$ cat config.mk
export PLATFORM = asap7
export DESIGN_NAME = if_fetch_ctrl
export DESIGN_NICKNAME = d
export VERILOG_FILES = /design/src/rtl/if_fetch_ctrl.sv
export SDC_FILE = /design/constraint.sdc
export NUM_CORES = 1
export LEC_CHECK = 0
export BUFFER_PORTS_ARGS = -buffer_cell BUFx3_ASAP7_75t_R
export CORE_MARGIN = 2
export CORE_UTILIZATION = 48
export CORNER = TC
export CTS_BUF_LIST = BUFx8_ASAP7_75t_R
export CTS_CLUSTER_DIAMETER = 10
export CTS_CLUSTER_SIZE = 40
export DETAILED_ROUTE_END_ITERATION = 8
export PLACE_DENSITY = 0.81
export SYNTH_ARGS = -nofsm -noshare
export SYNTH_HDL_FRONTEND = slang
export SYNTH_SLANG_ARGS = --single-unit
$ cat constraint.sdc
# times in ps, capacitances in fF
create_clock -name i_clock -period 230 [get_ports i_clock]
set_input_delay 46 -clock i_clock [delete_from_list [all_inputs] [get_ports i_clock]]
set_output_delay 46 -clock i_clock [all_outputs]
set_load 2 [all_outputs]
$ cat src/rtl/if_fetch_ctrl.sv
// Instruction-fetch sequencer: drives PC select/enable and the IF/ID latch, runs the imem
// request/ready handshake and resolves branch redirects that land on an outstanding fetch.
module if_fetch_ctrl #(
   parameter int unsigned ADDR_W     = 32,
   parameter int unsigned RESET_HOLD = 2
) (
   input  logic              i_clock,
   input  logic              i_reset,
   input  logic              i_branch_taken,
   input  logic [ADDR_W-1:0] i_branch_address,
   input  logic              i_stall,
   input  logic              i_imem_ready,
   output logic              o_imem_req,
   output logic              o_pc_enable,
   output logic              o_select,
   output logic [ADDR_W-1:0] o_branch_address,
   output logic              o_ifid_enable,
   output logic              o_ifid_valid,
   output logic              o_flush,
   output logic [1:0]        o_state
);

   typedef enum logic [1:0] {
      StBoot     = 2'd0,
      StFetch    = 2'd1,
      StHold     = 2'd2,
      StRedirect = 2'd3
   } state_e;

   localparam logic [3:0] HoldInit = 4'(RESET_HOLD);

   state_e            state_q, state_d;
   logic [3:0]        cnt_q, cnt_d;
   logic [ADDR_W-1:0] pend_q, pend_d;

   always_ff @(posedge i_clock or posedge i_reset) begin
      if (i_reset) begin
         state_q <= StBoot;
         cnt_q   <= HoldInit;
         pend_q  <= '0;
      end else begin
         state_q <= state_d;
         cnt_q   <= cnt_d;
         pend_q  <= pend_d;
      end
   end

   always_comb begin
      state_d          = state_q;
      cnt_d            = cnt_q;
      pend_d           = pend_q;
      o_imem_req       = 1'b0;
      o_pc_enable      = 1'b0;
      o_select         = 1'b0;
      o_branch_address = pend_q;
      o_ifid_enable    = 1'b0;
      o_ifid_valid     = 1'b0;
      o_flush          = 1'b0;

      unique case (state_q)
         StBoot: begin
            if (cnt_q == 4'd0) begin
               state_d = StFetch;
            end else begin
               cnt_d = cnt_q - 4'd1;
            end
         end

         StFetch: begin
            o_imem_req = 1'b1;
            if (i_branch_taken && i_imem_ready) begin
               // Redirect on the same edge; the just-returned word is the wrong path.
               o_pc_enable      = 1'b1;
               o_select         = 1'b1;
               o_branch_address = i_branch_address;
               o_flush          = 1'b1;
               o_ifid_enable    = 1'b1;
            end else if (i_branch_taken) begin
               pend_d  = i_branch_address;
               o_flush = 1'b1;
               state_d = StRedirect;
            end else if (i_imem_ready && !i_stall) begin
               o_pc_enable   = 1'b1;
               o_ifid_enable = 1'b1;
               o_ifid_valid  = 1'b1;
            end else if (i_imem_ready) begin
               state_d = StHold;
            end
         end

         StHold: begin
            if (i_branch_taken) begin
               o_pc_enable      = 1'b1;
               o_select         = 1'b1;
               o_branch_address = i_branch_address;
               o_flush          = 1'b1;
               o_ifid_enable    = 1'b1;
               state_d          = StFetch;
            end else if (!i_stall) begin
               state_d = StFetch;
            end
         end

         StRedirect: begin
            o_imem_req = 1'b1;
            if (i_branch_taken) begin
               pend_d  = i_branch_address;
               o_flush = 1'b1;
            end
            if (i_imem_ready) begin
               // Newest target wins, including one arriving on the ready cycle itself.
               o_branch_address = i_branch_taken ? i_branch_address : pend_q;
               o_pc_enable      = 1'b1;
               o_select         = 1'b1;
               o_ifid_enable    = 1'b1;
               state_d          = StFetch;
            end
         end

         default: state_d = StBoot;
      endcase
   end

   assign o_state = state_q;

endmodule

# ---- Word level (Yosys, flattened, before mapping)
# Cells that the tools add are included.
dict set report totals {
  ff_bits 38
  out_inout_bits 40
  wordCells 53
}
dict set report op_classes {
  addsub 1
  n_eq_ne 9
  muxes 28
  n_bitwise 1
  reduce_logical 11
}
# cell n
set ops {}
lappend ops {{2-to-1 mux 32 bit} 4}
lappend ops {{case mux 32 bit (3 select lines)} 1}
lappend ops {{case mux 32 bit (2 select lines)} 1}
lappend ops {{2-to-1 mux 2 bit} 8}
lappend ops {{2-to-1 mux 1 bit} 10}
lappend ops {{inequality test 3 bit (second input constant)} 3}
lappend ops {{case mux 2 bit (4 select lines)} 1}
lappend ops {{inequality test 2 bit (second input constant)} 3}
lappend ops {{case mux 1 bit (3 select lines)} 2}
lappend ops {{AND reduction 6 bit} 1}
lappend ops {{== test 2 bit (second input constant)} 2}
lappend ops {{zero test 4 bit} 1}
lappend ops {{AND reduction 2 bit} 2}
lappend ops {{OR reduction 2 bit} 2}
lappend ops {{subtractor 4 x 1 -> 4 bit (second input constant)} 1}
lappend ops {{== test 2 x 1 -> 1 bit (second input constant)} 1}
lappend ops {{logical AND 1 bit} 2}
lappend ops {{zero test 2 bit} 1}
lappend ops {{case mux 1 bit (2 select lines)} 1}
lappend ops {{nonzero test 2 bit} 1}
lappend ops {{zero test 1 bit} 1}
lappend ops {{inverter 1 bit} 1}

# ---- Longest topological paths before layout
# Gate-level depths: netlist (run 1).
dict set report logic_depth {
  ltp_word 6
  ltp_mapped 7
}

# ---- Worst setup path after synthesis (run 1)
# OpenSTA, ideal clock, no wires.
dict set report synth_timing {
  kind {register to output}
  start {register state_q[0], in the netlist o_state[0]}
  end {output port o_pc_enable}
  arrival_ps 211.3
  setup_slack_ps -27.3
  stages_incl_launch_ff 7
  path_cell_list {DFFASRHQNx1 -> BUFx6f -> INVx3 -> AND2x4 -> AND4x1 -> OR2x2 -> BUFx2}
}
dict set report synth_via {
  elab_chain_len 2
  word_cells_on_any_way 4
}
# item line
set synth_lines {}
lappend synth_lines {{from (decl)} 32} ;# state_e state_q, state_d;
lappend synth_lines {{from (signal assigned)} 38} ;# state_q <= StBoot;
lappend synth_lines {{from (signal assigned)} 42} ;# state_q <= state_d;
lappend synth_lines {{== test 2 bit or == test 2 x 1 -> 1 bit (tied branches)} -}
lappend synth_lines {{case mux 1 bit (3 select lines) *} -}
lappend synth_lines {{to (decl)} 14} ;# output logic o_pc_enable,
# Mark *: on every way between the ends. The rest lies on a longest branch, timed or not.

# ---- Worst setup path in the final report (run 1)
dict set report layout_timing {
  start {register state_q[0], in the netlist o_state[0]}
  end {output port o_branch_address[12]}
}
dict set report layout_via {
  elab_chain_len 2
  word_cells_on_any_way 4
}
# item line
set layout_lines {}
lappend layout_lines {{== test 2 bit or == test 2 x 1 -> 1 bit (tied branches)} 60} ;# unique case (state_q)
lappend layout_lines {{case mux 32 bit (3 select lines) *} 60}
lappend layout_lines {{to (decl)} 16} ;# output logic [ADDR_W-1:0] o_branch_address,
# Marked as above.

==> results of run 1 <==
[cell families (layout without fill, tap and decap cells)]
family	count (synthesis)	count (layout)	share of synthesized area (%)
compound gates	105	105	31.2
buf+inv	65	164	13.6
simple gates	49	49	13.0
flops	38	38	41.7
other cells	1	38	0.127
xor+xnor	1	1	0.464
[sequential cells by signal, indices dropped and copies added, names as in the netlist]
signal,flops
cnt_q,4
pend_q,32
o_state,2
[cells in the mapped netlist]
cell type	instances	area share [%]
INVx4_ASAP7_75t_R	1	0.25
AND3x2_ASAP7_75t_R	1	0.30
AND4x1_ASAP7_75t_R	4	1.2
BUFx12f_ASAP7_75t_R	4	3.0
AND3x1_ASAP7_75t_R	1	0.25
OA22x2_ASAP7_75t_R	1	0.42
OAI22x1_ASAP7_75t_R	1	0.42
NAND2x1_ASAP7_75t_R	3	0.76
DFFASRHQNx1_ASAP7_75t_R	38	42
XNOR2x2_ASAP7_75t_R	1	0.46
OAI21x1_ASAP7_75t_R	2	0.68
TIEHIx1_ASAP7_75t_R	1	0.13
OR3x1_ASAP7_75t_R	3	0.76
OR2x2_ASAP7_75t_R	1	0.25
INVx3_ASAP7_75t_R	1	0.21
BUFx3_ASAP7_75t_R	12	3.0
AO21x1_ASAP7_75t_R	39	9.9
AO21x2_ASAP7_75t_R	28	8.3
INVx1_ASAP7_75t_R	39	4.9
NAND2x2_ASAP7_75t_R	1	0.42
AND2x4_ASAP7_75t_R	1	0.42
BUFx2_ASAP7_75t_R	6	1.3
BUFx6f_ASAP7_75t_R	2	0.84
OA211x2_ASAP7_75t_R	33	11
AND2x2_ASAP7_75t_R	2	0.51
NOR2x1_ASAP7_75t_R	32	8.1
AOI21x1_ASAP7_75t_R	1	0.34
[worst max-delay path: stages, from the launching register on]
cell and delay (ps):
DFFASRHQNx1_ASAP7_75t_R 63, BUFx6f_ASAP7_75t_R 24, INVx5_ASAP7_75t_R 6, AND2x4_ASAP7_75t_R 21
BUFx6f_ASAP7_75t_R 23, OA211x2_ASAP7_75t_R 35, AO21x1_ASAP7_75t_R 23, BUFx3_ASAP7_75t_R 20
[power by group]
group / total (W) / leakage (nW) / internal (W) / switching, W
combinational: 0.000266 / 32.8 / 0.000150 / 0.000116
sequential: 0.000220 / 6.44 / 0.000197 / 0.0000238
clock: 0.000144 / 1.32 / 0.0000773 / 0.0000667
total: 0.000630 / 40.6 / 0.000424 / 0.000206
[timing repair]
action / 4_1_cts / 5_1_grt
gates resized for setup: 14 / 7
endpoints found under the setup margin: 70 / 71
cloned: 0 / 1
setup buffers: 4 / 6
pin swaps: 9 / 7
[area by class of cell]
class | count | share of cell area (%)
inverter | 41 | 3.95
sequential | 38 | 30.0
timing repair buffer | 115 | 24.1
clock buffer | 5 | 1.82
multi-input combinational | 155 | 32.7
tap | 60 | 3.65
clock inverter | 3 | 0.334
tie | 38 | 3.46
[worst paths after layout]
path	to	slack, ps	cells past startpoint
worst max-delay path	o_branch_address[12]	-84	7
worst min-delay path	pend_q[27]	15	2
worst max register to register	pend_q[17]	-8	6
worst min register to register	cnt_q[3]	63	1
max in group asynchronous	pend_q[11]	146	3
min in group i_clock	pend_q[25]	18	2
[layout by cell type (no fill, tap or decap), drive strengths merged]
cell         n
BUF        120
AO21        67
INV         44
DFFASRHQN   38
TIEHI       38
OA211       33
NOR2        32
AND4         4
NAND2        4
OR3          3
AND2         3
OAI21        2
AND3         2
XNOR2        1
AOI21        1
OA22         1
OAI22        1
OR2          1
[through the flow]
step           power (W)  worst slack [ps]  instances  TNS (ps)  hold WS [ps]
6_report        0.000630             -84.4        455     -2982          15.2
2_1_floorplan   0.000396             -21.7        296      -534          53.9
3_3_place_gp    0.000474             -33.2        437     -1602          59.4
3_5_place_dp    0.000478             -37.7        437     -1827          61.5
4_1_cts         0.000629             -81.1        449     -2998          15.5
5_1_grt         0.000653             -91.5        455     -3450          16.6
[routing by layer]
metal,GRT usage (%),part of all wire [%],up-vias
M4,3.38,13,41
M5,2.16,4.9,0
M7,0,0,-
M1,-,-,1095
M6,0,0,0
M2,13.8,34,1496
M3,12.7,47,193
==> impl_metrics.prom, run 1 <==
# TYPE chip_impl_metric gauge
chip_impl_info{name="status",value="complete, but fails checks"} 1
chip_impl_info{name="violations",value="negative setup slack"} 1
chip_impl_metric{name="gr-total-overflow",unit=""} 0
chip_impl_info{name="critPathLaunchType",value="register"} 1
chip_impl_metric{name="clk_transition_reported_paths",unit="ps"} 16
chip_impl_metric{name="power_density",unit="nW/um^2"} 13100
chip_impl_metric{name="multi_input_gate_area_in_the_final_layout",unit="um^2"} 15.7
chip_impl_metric{name="seq_area_frac_synth",unit="%"} 41.7
chip_impl_metric{name="utilization_after_layout",unit="%"} 70.3
chip_impl_info{name="critical_path.startpoint",value="o_state[0]"} 1
chip_impl_metric{name="highest_net_fanout_along_the_worst_path",unit=""} 16
chip_impl_metric{name="cts_buffer_depth",unit=""} 2
chip_impl_metric{name="yosys_warnings",unit=""} 1
chip_impl_metric{name="max_freq",unit="MHz"} 3180
chip_impl_info{name="clock_tree.root_cell",value="BUFx8_ASAP7_75t_R"} 1
chip_impl_metric{name="clock_tree.htree_level_count",unit=""} 2
chip_impl_info{name="critical_path.reg2reg.startpoint",value="o_state[1]"} 1
chip_impl_info{name="criticalPathCategory",value="reg -> out"} 1
chip_impl_metric{name="dieHeight",unit="um"} 12.5
chip_impl_metric{name="grt_pass1_vias",unit=""} 2613
chip_impl_info{name="critical_path.endpoint_type",value="output port"} 1
chip_impl_metric{name="drt-vias-per-instance",unit=""} 6.21
chip_impl_info{name="timing.hold.worst.class",value="in -> async"} 1
chip_impl_metric{name="worst_pin_slew",unit="ps"} 92.1
chip_impl_metric{name="pin_count",unit=""} 77
chip_impl_metric{name="initial_utilization",unit="%"} 50.6
chip_impl_metric{name="timing.critical_path.arrival",unit="ps"} 268
chip_impl_metric{name="core_region_area",unit="um^2"} 68.2
chip_impl_metric{name="synth.cell_area",unit="um^2"} 34.5
chip_impl_metric{name="avgSynthCellArea",unit="um^2"} 0.133
chip_impl_metric{name="dr_wl_m4",unit="um"} 110
chip_impl_metric{name="grt_start_max_net_pins",unit=""} 22
chip_impl_metric{name="slew-limit-headroom",unit="%"} 71.2
chip_impl_metric{name="finalCriticalPeriod",unit="ps"} 314
chip_impl_metric{name="number_of_detailed_route_iterations_in_the_first_pass",unit=""} 4
chip_impl_metric{name="fin_ws",unit="ps"} -84.4
chip_impl_metric{name="wl_m3",unit="um"} 397
chip_impl_metric{name="report.final.slew_viol_count",unit=""} 0
chip_impl_metric{name="grt_usage",unit="%"} 6.53
chip_impl_metric{name="required",unit="ps"} 184
chip_impl_metric{name="synth_cells",unit=""} 259
chip_impl_metric{name="clk_latency",unit="ps"} 47
chip_impl_metric{name="num_rows",unit=""} 30
chip_impl_info{name="setup_repair_after_global_routing_missed_its_margin",value="true"} 1
chip_impl_metric{name="postPlaceCellArea",unit="um^2"} 44.9
chip_impl_metric{name="leakage_power_figure",unit="nW"} 40.6
chip_impl_metric{name="final-hold-violation-count",unit=""} 0
chip_impl_metric{name="final_area",unit="um^2"} 48.0
chip_impl_metric{name="post_route_cells_drive_above_1_share",unit="%"} 48.9
chip_impl_metric{name="timing.final.setup_violations",unit=""} 66
chip_impl_metric{name="cts.sinks",unit=""} 38
chip_impl_metric{name="filler_cell_count",unit=""} 396
chip_impl_metric{name="dr_total_vias",unit=""} 2825
chip_impl_metric{name="yosysUniqueCellTypes",unit=""} 27
chip_impl_metric{name="timing.max_cap.violations",unit=""} 0
chip_impl_metric{name="routed_wire_length_per_instance",unit="um"} 1.84
chip_impl_metric{name="drt-m2-wl",unit="um"} 289
chip_impl_metric{name="final_nets",unit=""} 431
chip_impl_metric{name="floorplan.die_area",unit="um^2"} 156
chip_impl_metric{name="cts_hold_buffers",unit=""} 0
chip_impl_metric{name="ir_drop",unit="mV"} 3.42
chip_impl_metric{name="place_hpwl",unit="um"} 648
chip_impl_metric{name="final_antenna_net_count",unit=""} 0
chip_impl_metric{name="die_w",unit="um"} 12.5
chip_impl_metric{name="antennaDiodeCount",unit=""} 0
chip_impl_metric{name="grt_pass1_wl",unit="um"} 1320
chip_impl_metric{name="place.port_buffers",unit=""} 76
chip_impl_metric{name="detail_route.drc_violations",unit=""} 0
chip_impl_metric{name="drt-initial-drc-count",unit=""} 121
chip_impl_metric{name="synth.ff_latch_count",unit=""} 38
chip_impl_info{name="cts_tree",value="built"} 1
chip_impl_metric{name="crit_share_post_route",unit="%"} 137
chip_impl_metric{name="globalplace.congestion",unit=""} 0.543
chip_impl_metric{name="final-seq-area",unit="um^2"} 14.4
chip_impl_metric{name="number_of_cts_inserted_buffers",unit=""} 5
chip_impl_metric{name="routed_wirelength",unit="um"} 838
chip_impl_metric{name="finalClockSkew",unit="ps"} 2.21
chip_impl_metric{name="flow.area_growth_from_synthesis",unit="%"} 38.9
No activity file was read; power rests on OpenSTA's default activity.
==> run 2, diff against run 1 <==
- ABC_AREA: not set -> 1
- PLACE_DENSITY: 0.81 -> 0.79
==> run 2 against run 1 <==
The run still ends with negative setup slack unresolved. Flip-flop and latch count is the same. Sequential power grew 95%. First-iteration DRC count decreased by 51%. Global-route usage is 0.95 points higher. Fmax down 4.3%. Clock skew rose by 0.24 ps. Highest routed layer unchanged. Register-to-register slack got worse by 58 ps. Largest cell class unchanged. Critical path depth did not move.
==> impl_metrics.prom, run 2 <==
# TYPE chip_impl_metric gauge
chip_impl_metric{name="detail_route.drc_violations",unit=""} 0
chip_impl_metric{name="grt_pass1_wl",unit="um"} 1800
chip_impl_metric{name="max_freq",unit="MHz"} 3050
chip_impl_info{name="synthTopCellsByCount",value="NAND2x1_ASAP7_75t_R (46), NOR2x1_ASAP7_75t_R (43), AO21x1_ASAP7_75t_R (39)"} 1
chip_impl_metric{name="worst_path_largest_cell_delay",unit="ps"} 83
chip_impl_info{name="ys_top_cells_by_area",value="DFFASRHQNx1_ASAP7_75t_R (33%), NAND2x1_ASAP7_75t_R (9.3%), NOR2x1_ASAP7_75t_R (8.7%)"} 1
chip_impl_metric{name="ir_drop",unit="mV"} 9.93
chip_impl_info{name="layout_common_cells",value="BUFx3_ASAP7_75t_R (122), NOR2x1_ASAP7_75t_R (39), DFFASRHQNx1_ASAP7_75t_R (38), TIEHIx1_ASAP7_75t_R (38), AO21x1_ASAP7_75t_R (37)"} 1
chip_impl_metric{name="dieHeight",unit="um"} 13.5
chip_impl_metric{name="crit_share_post_route",unit="%"} 143
chip_impl_metric{name="pin_count",unit=""} 77
chip_impl_metric{name="clk_transition_reported_paths",unit="ps"} 16
chip_impl_metric{name="number_of_detailed_route_iterations_in_the_first_pass",unit=""} 2
chip_impl_info{name="largest_register",value="pend_q"} 1
chip_impl_metric{name="post_route_cells_drive_above_1_share",unit="%"} 50.9
chip_impl_metric{name="yosysUniqueCellTypes",unit=""} 28
chip_impl_metric{name="required",unit="ps"} 184
chip_impl_metric{name="floorplan.die_area",unit="um^2"} 182
chip_impl_metric{name="cts.sinks",unit=""} 38
chip_impl_info{name="critical-path-slowest-cell",value="DFFASRHQNx1_ASAP7_75t_R"} 1
chip_impl_info{name="violations",value="negative setup slack"} 1
chip_impl_metric{name="final-hold-violation-count",unit=""} 0
chip_impl_info{name="critical_path.endpoint_type",value="output port"} 1
chip_impl_info{name="setup_repair_after_global_routing_missed_its_margin",value="true"} 1
chip_impl_metric{name="cts_hold_buffers",unit=""} 0
chip_impl_metric{name="slew-limit-headroom",unit="%"} 76.0
chip_impl_info{name="status",value="complete, but fails checks"} 1
chip_impl_metric{name="proportion_of_register_bits_with_asynchronous_set_or_reset_after_synthesis",unit="%"} 100
chip_impl_metric{name="synth.top_cell.area_share",unit="%"} 33.3
chip_impl_info{name="cts_tree",value="built"} 1
chip_impl_metric{name="synth_cells",unit=""} 326
chip_impl_metric{name="dr_total_vias",unit=""} 3726
chip_impl_metric{name="post_route_total_power",unit="W"} 0.00209
chip_impl_metric{name="timing.final.setup_violations",unit=""} 76
chip_impl_metric{name="drt-m2-wl",unit="um"} 396
chip_impl_metric{name="drt-vias-per-instance",unit=""} 6.55
chip_impl_metric{name="timing.critical_path.arrival",unit="ps"} 282
chip_impl_info{name="criticalPathCategory",value="reg -> out"} 1
chip_impl_metric{name="largest_reg_flops",unit=""} 32
chip_impl_metric{name="power_density",unit="nW/um^2"} 32500
chip_impl_metric{name="utilization_after_layout",unit="%"} 74.7
chip_impl_metric{name="leakage_power_figure",unit="nW"} 53.8
chip_impl_metric{name="number_of_cts_inserted_buffers",unit=""} 5
chip_impl_metric{name="cts_buffer_depth",unit=""} 2
chip_impl_metric{name="synth.cell_area",unit="um^2"} 43.3
chip_impl_metric{name="dr_wl_m4",unit="um"} 100
chip_impl_metric{name="fin_ws",unit="ps"} -98.4
chip_impl_metric{name="yosys_warnings",unit=""} 1
chip_impl_metric{name="critical_path.n_buffers_inverters",unit=""} 3
chip_impl_metric{name="grt_start_max_net_pins",unit=""} 39
chip_impl_info{name="yosys.cell_count.top_type",value="NAND2x1_ASAP7_75t_R"} 1
chip_impl_metric{name="reg2reg_depth",unit=""} 7
chip_impl_info{name="yosys_most_used_dff",value="DFFASRHQNx1_ASAP7_75t_R"} 1
chip_impl_info{name="critPathLaunchType",value="register"} 1
chip_impl_info{name="synthDominantAreaCellType",value="DFFASRHQNx1_ASAP7_75t_R"} 1
chip_impl_metric{name="avgSynthCellArea",unit="um^2"} 0.133
chip_impl_metric{name="core_region_area",unit="um^2"} 86.3
chip_impl_metric{name="worst_pin_slew",unit="ps"} 76.8
chip_impl_metric{name="antennaDiodeCount",unit=""} 0
chip_impl_metric{name="die_w",unit="um"} 13.5
chip_impl_metric{name="detailedPlace.worstSlack",unit="ps"} -47.2
chip_impl_metric{name="initial_utilization",unit="%"} 50.2
chip_impl_metric{name="globalplace.congestion",unit=""} 0.561
chip_impl_info{name="timing.hold.worst.class",value="in -> async"} 1
chip_impl_metric{name="seq_area_frac_synth",unit="%"} 33.3
chip_impl_metric{name="routed_wirelength",unit="um"} 1120
chip_impl_metric{name="highest_net_fanout_along_the_worst_path",unit=""} 5
chip_impl_metric{name="final_nets",unit=""} 537
chip_impl_metric{name="synth.ff_latch_count",unit=""} 38
chip_impl_info{name="worstPathCellList",value="INVx8, AND3x4, NOR2x2, BUFx6f, AND2x4, AOI21x1, BUFx3"} 1
chip_impl_metric{name="flow.area_growth_from_synthesis",unit="%"} 48.9
chip_impl_metric{name="place.port_buffers",unit=""} 76
chip_impl_metric{name="finalCriticalPeriod",unit="ps"} 328
chip_impl_metric{name="final_antenna_net_count",unit=""} 0
chip_impl_metric{name="report.final.slew_viol_count",unit=""} 0
chip_impl_metric{name="gr-total-overflow",unit=""} 0
chip_impl_metric{name="drt-initial-drc-count",unit=""} 59
chip_impl_metric{name="grt_usage",unit="%"} 7.48
chip_impl_metric{name="hold_worst_slack",unit="ps"} 20.5
chip_impl_metric{name="wl_m3",unit="um"} 567
chip_impl_info{name="final_common_cell",value="BUFx3_ASAP7_75t_R"} 1
chip_impl_metric{name="clock_tree.htree_level_count",unit=""} 2
chip_impl_metric{name="grt_pass1_vias",unit=""} 3710
chip_impl_metric{name="clk_latency",unit="ps"} 48
chip_impl_metric{name="num_rows",unit=""} 34
chip_impl_metric{name="place_hpwl",unit="um"} 777
chip_impl_info{name="cpLargestDelayFamily",value="flip-flops"} 1
chip_impl_metric{name="fin_tns_setup",unit="ps"} -5567
chip_impl_metric{name="routed_wire_length_per_instance",unit="um"} 1.96
chip_impl_metric{name="worstSetupPathDepth",unit=""} 7
chip_impl_metric{name="filler_cell_count",unit=""} 437
chip_impl_metric{name="timing.max_cap.violations",unit=""} 0
chip_impl_info{name="clock_tree.root_cell",value="BUFx8_ASAP7_75t_R"} 1
chip_impl_metric{name="finalClockSkew",unit="ps"} 2.45
[run 2: changes by cell type in the layout (fill, tap and decap cells not counted), sizes merged, moves of 10 or more]
cell,change
BUF,+41
NAND2,+42
AO21,-28
AOI22,+23
OAI21,+25
OA211,-33
INV,-24
AOI21,+10
NOR2,+12
OA21,+30
[run 2: logic make-up (layout without fill, tap and decap cells)]
| logic type | after synthesis | count (layout) | share of synthesized area [%] |
|---|---|---|---|
| AO/OA/AOI/OAI | 139 | 139 | 36.1 |
| AND/OR/NAND/NOR | 104 | 104 | 21.8 |
| buffers and inverters | 43 | 181 | 8.36 |
| XOR/XNOR | 1 | 1 | 0.371 |
| flip-flops | 38 | 38 | 33.3 |
| other | 1 | 38 | 0.101 |
[run 2: per-layer routing]
layer / global-route usage [%] / share of wire [%] / up-vias
M1: - / - / 1420
M2: 15.3 / 35 / 2025
M3: 16.1 / 51 / 227
M4: 2.47 / 9.0 / 54
M5: 2.39 / 4.7 / 0
M6: 0 / 0 / 0
M7: 0 / 0 / -
[run 2: cell type report]
type | instances | area (um^2) | share of cell area [%]
Timing Repair inverter | 3 | 0.350 | 0.543
Tie cell | 38 | 1.66 | 2.58
Multi-Input combinational cell | 244 | 27.9 | 43.4
Clock buffer | 6 | 1.05 | 1.63
Clock inverter | 2 | 0.146 | 0.226
Sequential cell | 38 | 14.4 | 22.4
Tap cell | 68 | 1.98 | 3.08
Inverter | 15 | 0.977 | 1.52
Timing Repair Buffer | 155 | 15.9 | 24.7
[run 2: worst min-delay path: stages]
cell                delay (ps)
BUFx3_ASAP7_75t_R           14
INVx1_ASAP7_75t_R            8
BUFx6f_ASAP7_75t_R          32
[run 2: timing repair]
| item | 4_1_cts | 5_1_grt |
|---|---|---|
| setup endpoints to repair | 76 | 77 |
| gates resized for setup | 68 | 31 |
| cloned | 6 | 1 |
| setup buffers | 14 | 7 |
| pin swaps | 17 | 16 |
[run 2: per-stage QoR]
| step | area [um^2] | std cells |
|---|---|---|
| 2_1_floorplan | 45.1 | 363 |
| 3_3_place_gp | 56.9 | 540 |
| 3_5_place_dp | 56.9 | 540 |
| 4_1_cts | 62.8 | 567 |
| 5_1_grt | 64.4 | 569 |
| 6_report | 64.4 | 569 |
[run 2: path summary, 6_finish.rpt]
path | startpoint | end | slack (ps)
worst max-delay path | o_state[0] | o_branch_address[11] | -98
worst max register to register | o_state[0] | pend_q[1] | -66
worst min register to register | cnt_q[3] | cnt_q[3] | 61
min in group i_clock | i_branch_address[21] | pend_q[21] | 44
worst min-delay path | i_reset | pend_q[23] | 21
max in group asynchronous | i_reset | cnt_q[1] | 165
[run 2: where the power goes]
group	leakage, nW	switching, W	internal (W)
clock	1.59	0.0000713	0.0000920
sequential	6.83	0.0000988	0.000329
combinational	45.4	0.000731	0.000772
total	53.8	0.000901	0.00119
==> run 3, diff against run 2 <==
- clock period: 230 -> 290 ps (I/O delays scaled with it)
==> run 3 against run 2 <==
The run still ends with negative setup slack unresolved. Cell count fell by 7.6%. Sequential share of layout area up 2.7 points. Die area did not move. Total power decreased by 32%. Register-to-register slack gained 74 ps. Setup slack better by 59 ps. Hold slack better by 12 ps. Count of clock-buffer cells in the layout unchanged. Flip-flop and latch count unchanged. Clock skew fell by 0.23 ps. Critical path depth increased by 1. Routed wire length is 6.2% lower. Highest routed layer unchanged.
==> impl_metrics.prom, run 3 (synthesis results as in run 2) <==
# TYPE chip_impl_metric gauge
chip_impl_metric{name="utilization_after_layout",unit="%"} 66.6
chip_impl_metric{name="filler_cell_count",unit=""} 477
chip_impl_info{name="clock_tree.root_cell",value="BUFx8_ASAP7_75t_R"} 1
chip_impl_metric{name="antennaDiodeCount",unit=""} 0
chip_impl_metric{name="clock_tree.htree_level_count",unit=""} 2
chip_impl_metric{name="timing.max_cap.violations",unit=""} 0
chip_impl_metric{name="pin_count",unit=""} 77
chip_impl_metric{name="detail_route.drc_violations",unit=""} 0
chip_impl_metric{name="grt_pass1_wl",unit="um"} 1590
chip_impl_metric{name="globalplace.congestion",unit=""} 0.555
chip_impl_metric{name="final_antenna_net_count",unit=""} 0
chip_impl_metric{name="die_w",unit="um"} 13.5
chip_impl_metric{name="drt-initial-drc-count",unit=""} 142
chip_impl_metric{name="timing.critical_path.arrival",unit="ps"} 272
chip_impl_metric{name="post_route_total_power",unit="W"} 0.00142
chip_impl_metric{name="slew-limit-headroom",unit="%"} 65.9
chip_impl_metric{name="initial_utilization",unit="%"} 50.2
chip_impl_metric{name="timing.final.setup_violations",unit=""} 36
chip_impl_info{name="final_common_cell",value="BUFx3_ASAP7_75t_R"} 1
chip_impl_metric{name="clk_transition_reported_paths",unit="ps"} 16
chip_impl_info{name="critPathLaunchType",value="register"} 1
chip_impl_metric{name="drt-vias-per-instance",unit=""} 6.73
chip_impl_metric{name="required",unit="ps"} 232
chip_impl_metric{name="max_freq",unit="MHz"} 3030
chip_impl_info{name="timing.hold.worst.class",value="in -> async"} 1
chip_impl_metric{name="num_rows",unit=""} 34
chip_impl_metric{name="routed_wirelength",unit="um"} 1050
chip_impl_metric{name="worst_pin_slew",unit="ps"} 109
chip_impl_metric{name="cts_buffer_depth",unit=""} 2
chip_impl_metric{name="power_switching",unit="W"} 0.000618
chip_impl_metric{name="number_of_cts_inserted_buffers",unit=""} 5
chip_impl_metric{name="floorplan.die_area",unit="um^2"} 182
chip_impl_metric{name="finalClockSkew",unit="ps"} 2.22
chip_impl_metric{name="dieHeight",unit="um"} 13.5
chip_impl_metric{name="leakage_power_figure",unit="nW"} 45.1
chip_impl_metric{name="post_route_cells_drive_above_1_share",unit="%"} 38.2
chip_impl_metric{name="final_nets",unit=""} 495
chip_impl_metric{name="grt_start_max_net_pins",unit=""} 32
chip_impl_metric{name="fin_ws",unit="ps"} -39.8
chip_impl_metric{name="highest_net_fanout_along_the_worst_path",unit=""} 14
chip_impl_metric{name="place_hpwl",unit="um"} 736
chip_impl_metric{name="wl_m3",unit="um"} 508
chip_impl_metric{name="grt_pass1_vias",unit=""} 3258
chip_impl_metric{name="power.clock.fraction",unit="%"} 8.8
chip_impl_info{name="violations",value="negative setup slack"} 1
chip_impl_metric{name="dr_wl_m4",unit="um"} 108
chip_impl_info{name="rr_endpoint",value="o_state[0]"} 1
chip_impl_metric{name="grt_usage",unit="%"} 6.50
chip_impl_metric{name="ff2ff_setup_slack",unit="ps"} 8
chip_impl_metric{name="place.port_buffers",unit=""} 76
chip_impl_metric{name="crit_share_post_route",unit="%"} 114
chip_impl_metric{name="p_comb_share",unit="%"} 66.3
chip_impl_metric{name="clk_latency",unit="ps"} 47
chip_impl_metric{name="routed_wire_length_per_instance",unit="um"} 1.99
chip_impl_metric{name="cts.sinks",unit=""} 38
chip_impl_metric{name="dr_total_vias",unit=""} 3540
chip_impl_info{name="largest_register",value="pend_q"} 1
chip_impl_metric{name="reg2reg_depth",unit=""} 11
chip_impl_info{name="setup_repair_after_global_routing_missed_its_margin",value="true"} 1
chip_impl_info{name="criticalPathCategory",value="reg -> out"} 1
chip_impl_metric{name="ir_drop",unit="mV"} 6.16
chip_impl_metric{name="power_density",unit="nW/um^2"} 24800
chip_impl_metric{name="hold_worst_slack",unit="ps"} 32.4
chip_impl_metric{name="number_of_detailed_route_iterations_in_the_first_pass",unit=""} 3
chip_impl_metric{name="finalCriticalPeriod",unit="ps"} 330
chip_impl_info{name="critical_path.reg2reg.startpoint",value="o_state[1]"} 1
chip_impl_info{name="critical_path.endpoint_type",value="output port"} 1
chip_impl_metric{name="gr-total-overflow",unit=""} 0
chip_impl_info{name="layout_common_cells",value="BUFx3_ASAP7_75t_R (97), NAND2x1_ASAP7_75t_R (45), NOR2x1_ASAP7_75t_R (39)"} 1
chip_impl_metric{name="core_region_area",unit="um^2"} 86.3
chip_impl_metric{name="fin_tns_setup",unit="ps"} -1251
chip_impl_metric{name="largest_reg_flops",unit=""} 32
chip_impl_metric{name="seq_power_share",unit="%"} 24.9
chip_impl_info{name="cts_tree",value="built"} 1
chip_impl_metric{name="flow.area_growth_from_synthesis",unit="%"} 32.7
chip_impl_metric{name="sw_frac_of_total",unit="%"} 43.5
chip_impl_metric{name="report.final.slew_viol_count",unit=""} 0
chip_impl_metric{name="final-hold-violation-count",unit=""} 0
chip_impl_metric{name="drt-m2-wl",unit="um"} 382
chip_impl_metric{name="cell_internal_pwr",unit="W"} 0.000803
chip_impl_info{name="status",value="complete, but fails checks"} 1
-- run 3: cell count changes in the layout (fill, tap and decap cells not counted), sizes merged --
| cell | before | now |
|---|---|---|
| INV | 20 | 18 |
| BUF | 161 | 120 |
-- run 3: cell type report --
type | count | area (um^2) | share of cell area [%]
flip-flops and latches | 38 | 14.4 | 25.1
clock buffers | 6 | 1.05 | 1.83
multi-input cells | 244 | 25.7 | 44.7
repair buffers | 114 | 11.4 | 19.8
inverters | 15 | 0.933 | 1.63
clock inverters | 1 | 0.0729 | 0.127
tie cells | 38 | 1.66 | 2.89
well taps | 68 | 1.98 | 3.45
repair inverters | 2 | 0.233 | 0.406
-- run 3: critical path: stages (launching register included) --
cell	delay, ps
DFFASRHQNx1_ASAP7_75t_R	60
BUFx6f_ASAP7_75t_R	25
INVx8_ASAP7_75t_R	8
AND3x4_ASAP7_75t_R	29
NOR2x2_ASAP7_75t_R	22
BUFx6f_ASAP7_75t_R	27
INVx8_ASAP7_75t_R	13
OAI22x1_ASAP7_75t_R	14
BUFx3_ASAP7_75t_R	22
-- run 3: how the worst max path moves through the flow --
stage | startpoint | cells past startpoint | slack [ps] | to
6_report | o_state[0] | 8 | -40 | o_branch_address[26]
5_1_grt | o_state[0] | 8 | -49 | o_branch_address[0]
4_1_cts | o_state[0] | 8 | -39 | o_branch_address[1]
3_5_place_dp | o_state[0] | 6 | -6 | o_branch_address[26]
3_3_place_gp | o_state[0] | 6 | -4 | o_branch_address[30]
2_1_floorplan | o_state[0] | 6 | 8 | o_pc_enable
-- run 3: repair_timing --
action | in CTS | in global routing
hold buffers | 0 | 0
cloned | 0 | 4
endpoints found under the hold margin | 0 | 0
setup buffers | 8 | 10
endpoints found under the setup margin | 37 | 37
resized for setup | 7 | 21
pin swaps | 22 | 7
-- run 3: routing by layer --
metal,up-vias,GRT usage (%),part of all wire (%)
M7,-,0,0
M6,0,0,0
M5,0,1.83,4.7
M4,51,2.66,10
M3,216,12.6,48
M2,1937,14.6,36
M1,1336,-,-
-- run 3: power groups by stage --
stage | sequential (W) | clock (W) | combinational [W]
2_1_floorplan | 0.000345 | 0 | 0.000635
3_3_place_gp | 0.000358 | 0 | 0.000844
3_5_place_dp | 0.000360 | 0 | 0.000849
4_1_cts | 0.000353 | 0.000125 | 0.000887
5_1_grt | 0.000360 | 0.000130 | 0.000990
6_report | 0.000353 | 0.000125 | 0.000943
-- run 3: stage by stage --
step           worst slack [ps]  instances  cell area (um^2)
3_3_place_gp              -3.84        498              53.3
2_1_floorplan              8.07        363              45.0
5_1_grt                   -48.7        526              57.4
4_1_cts                   -38.5        513              55.4
3_5_place_dp              -5.51        498              53.3
6_report                  -39.8        526              57.4
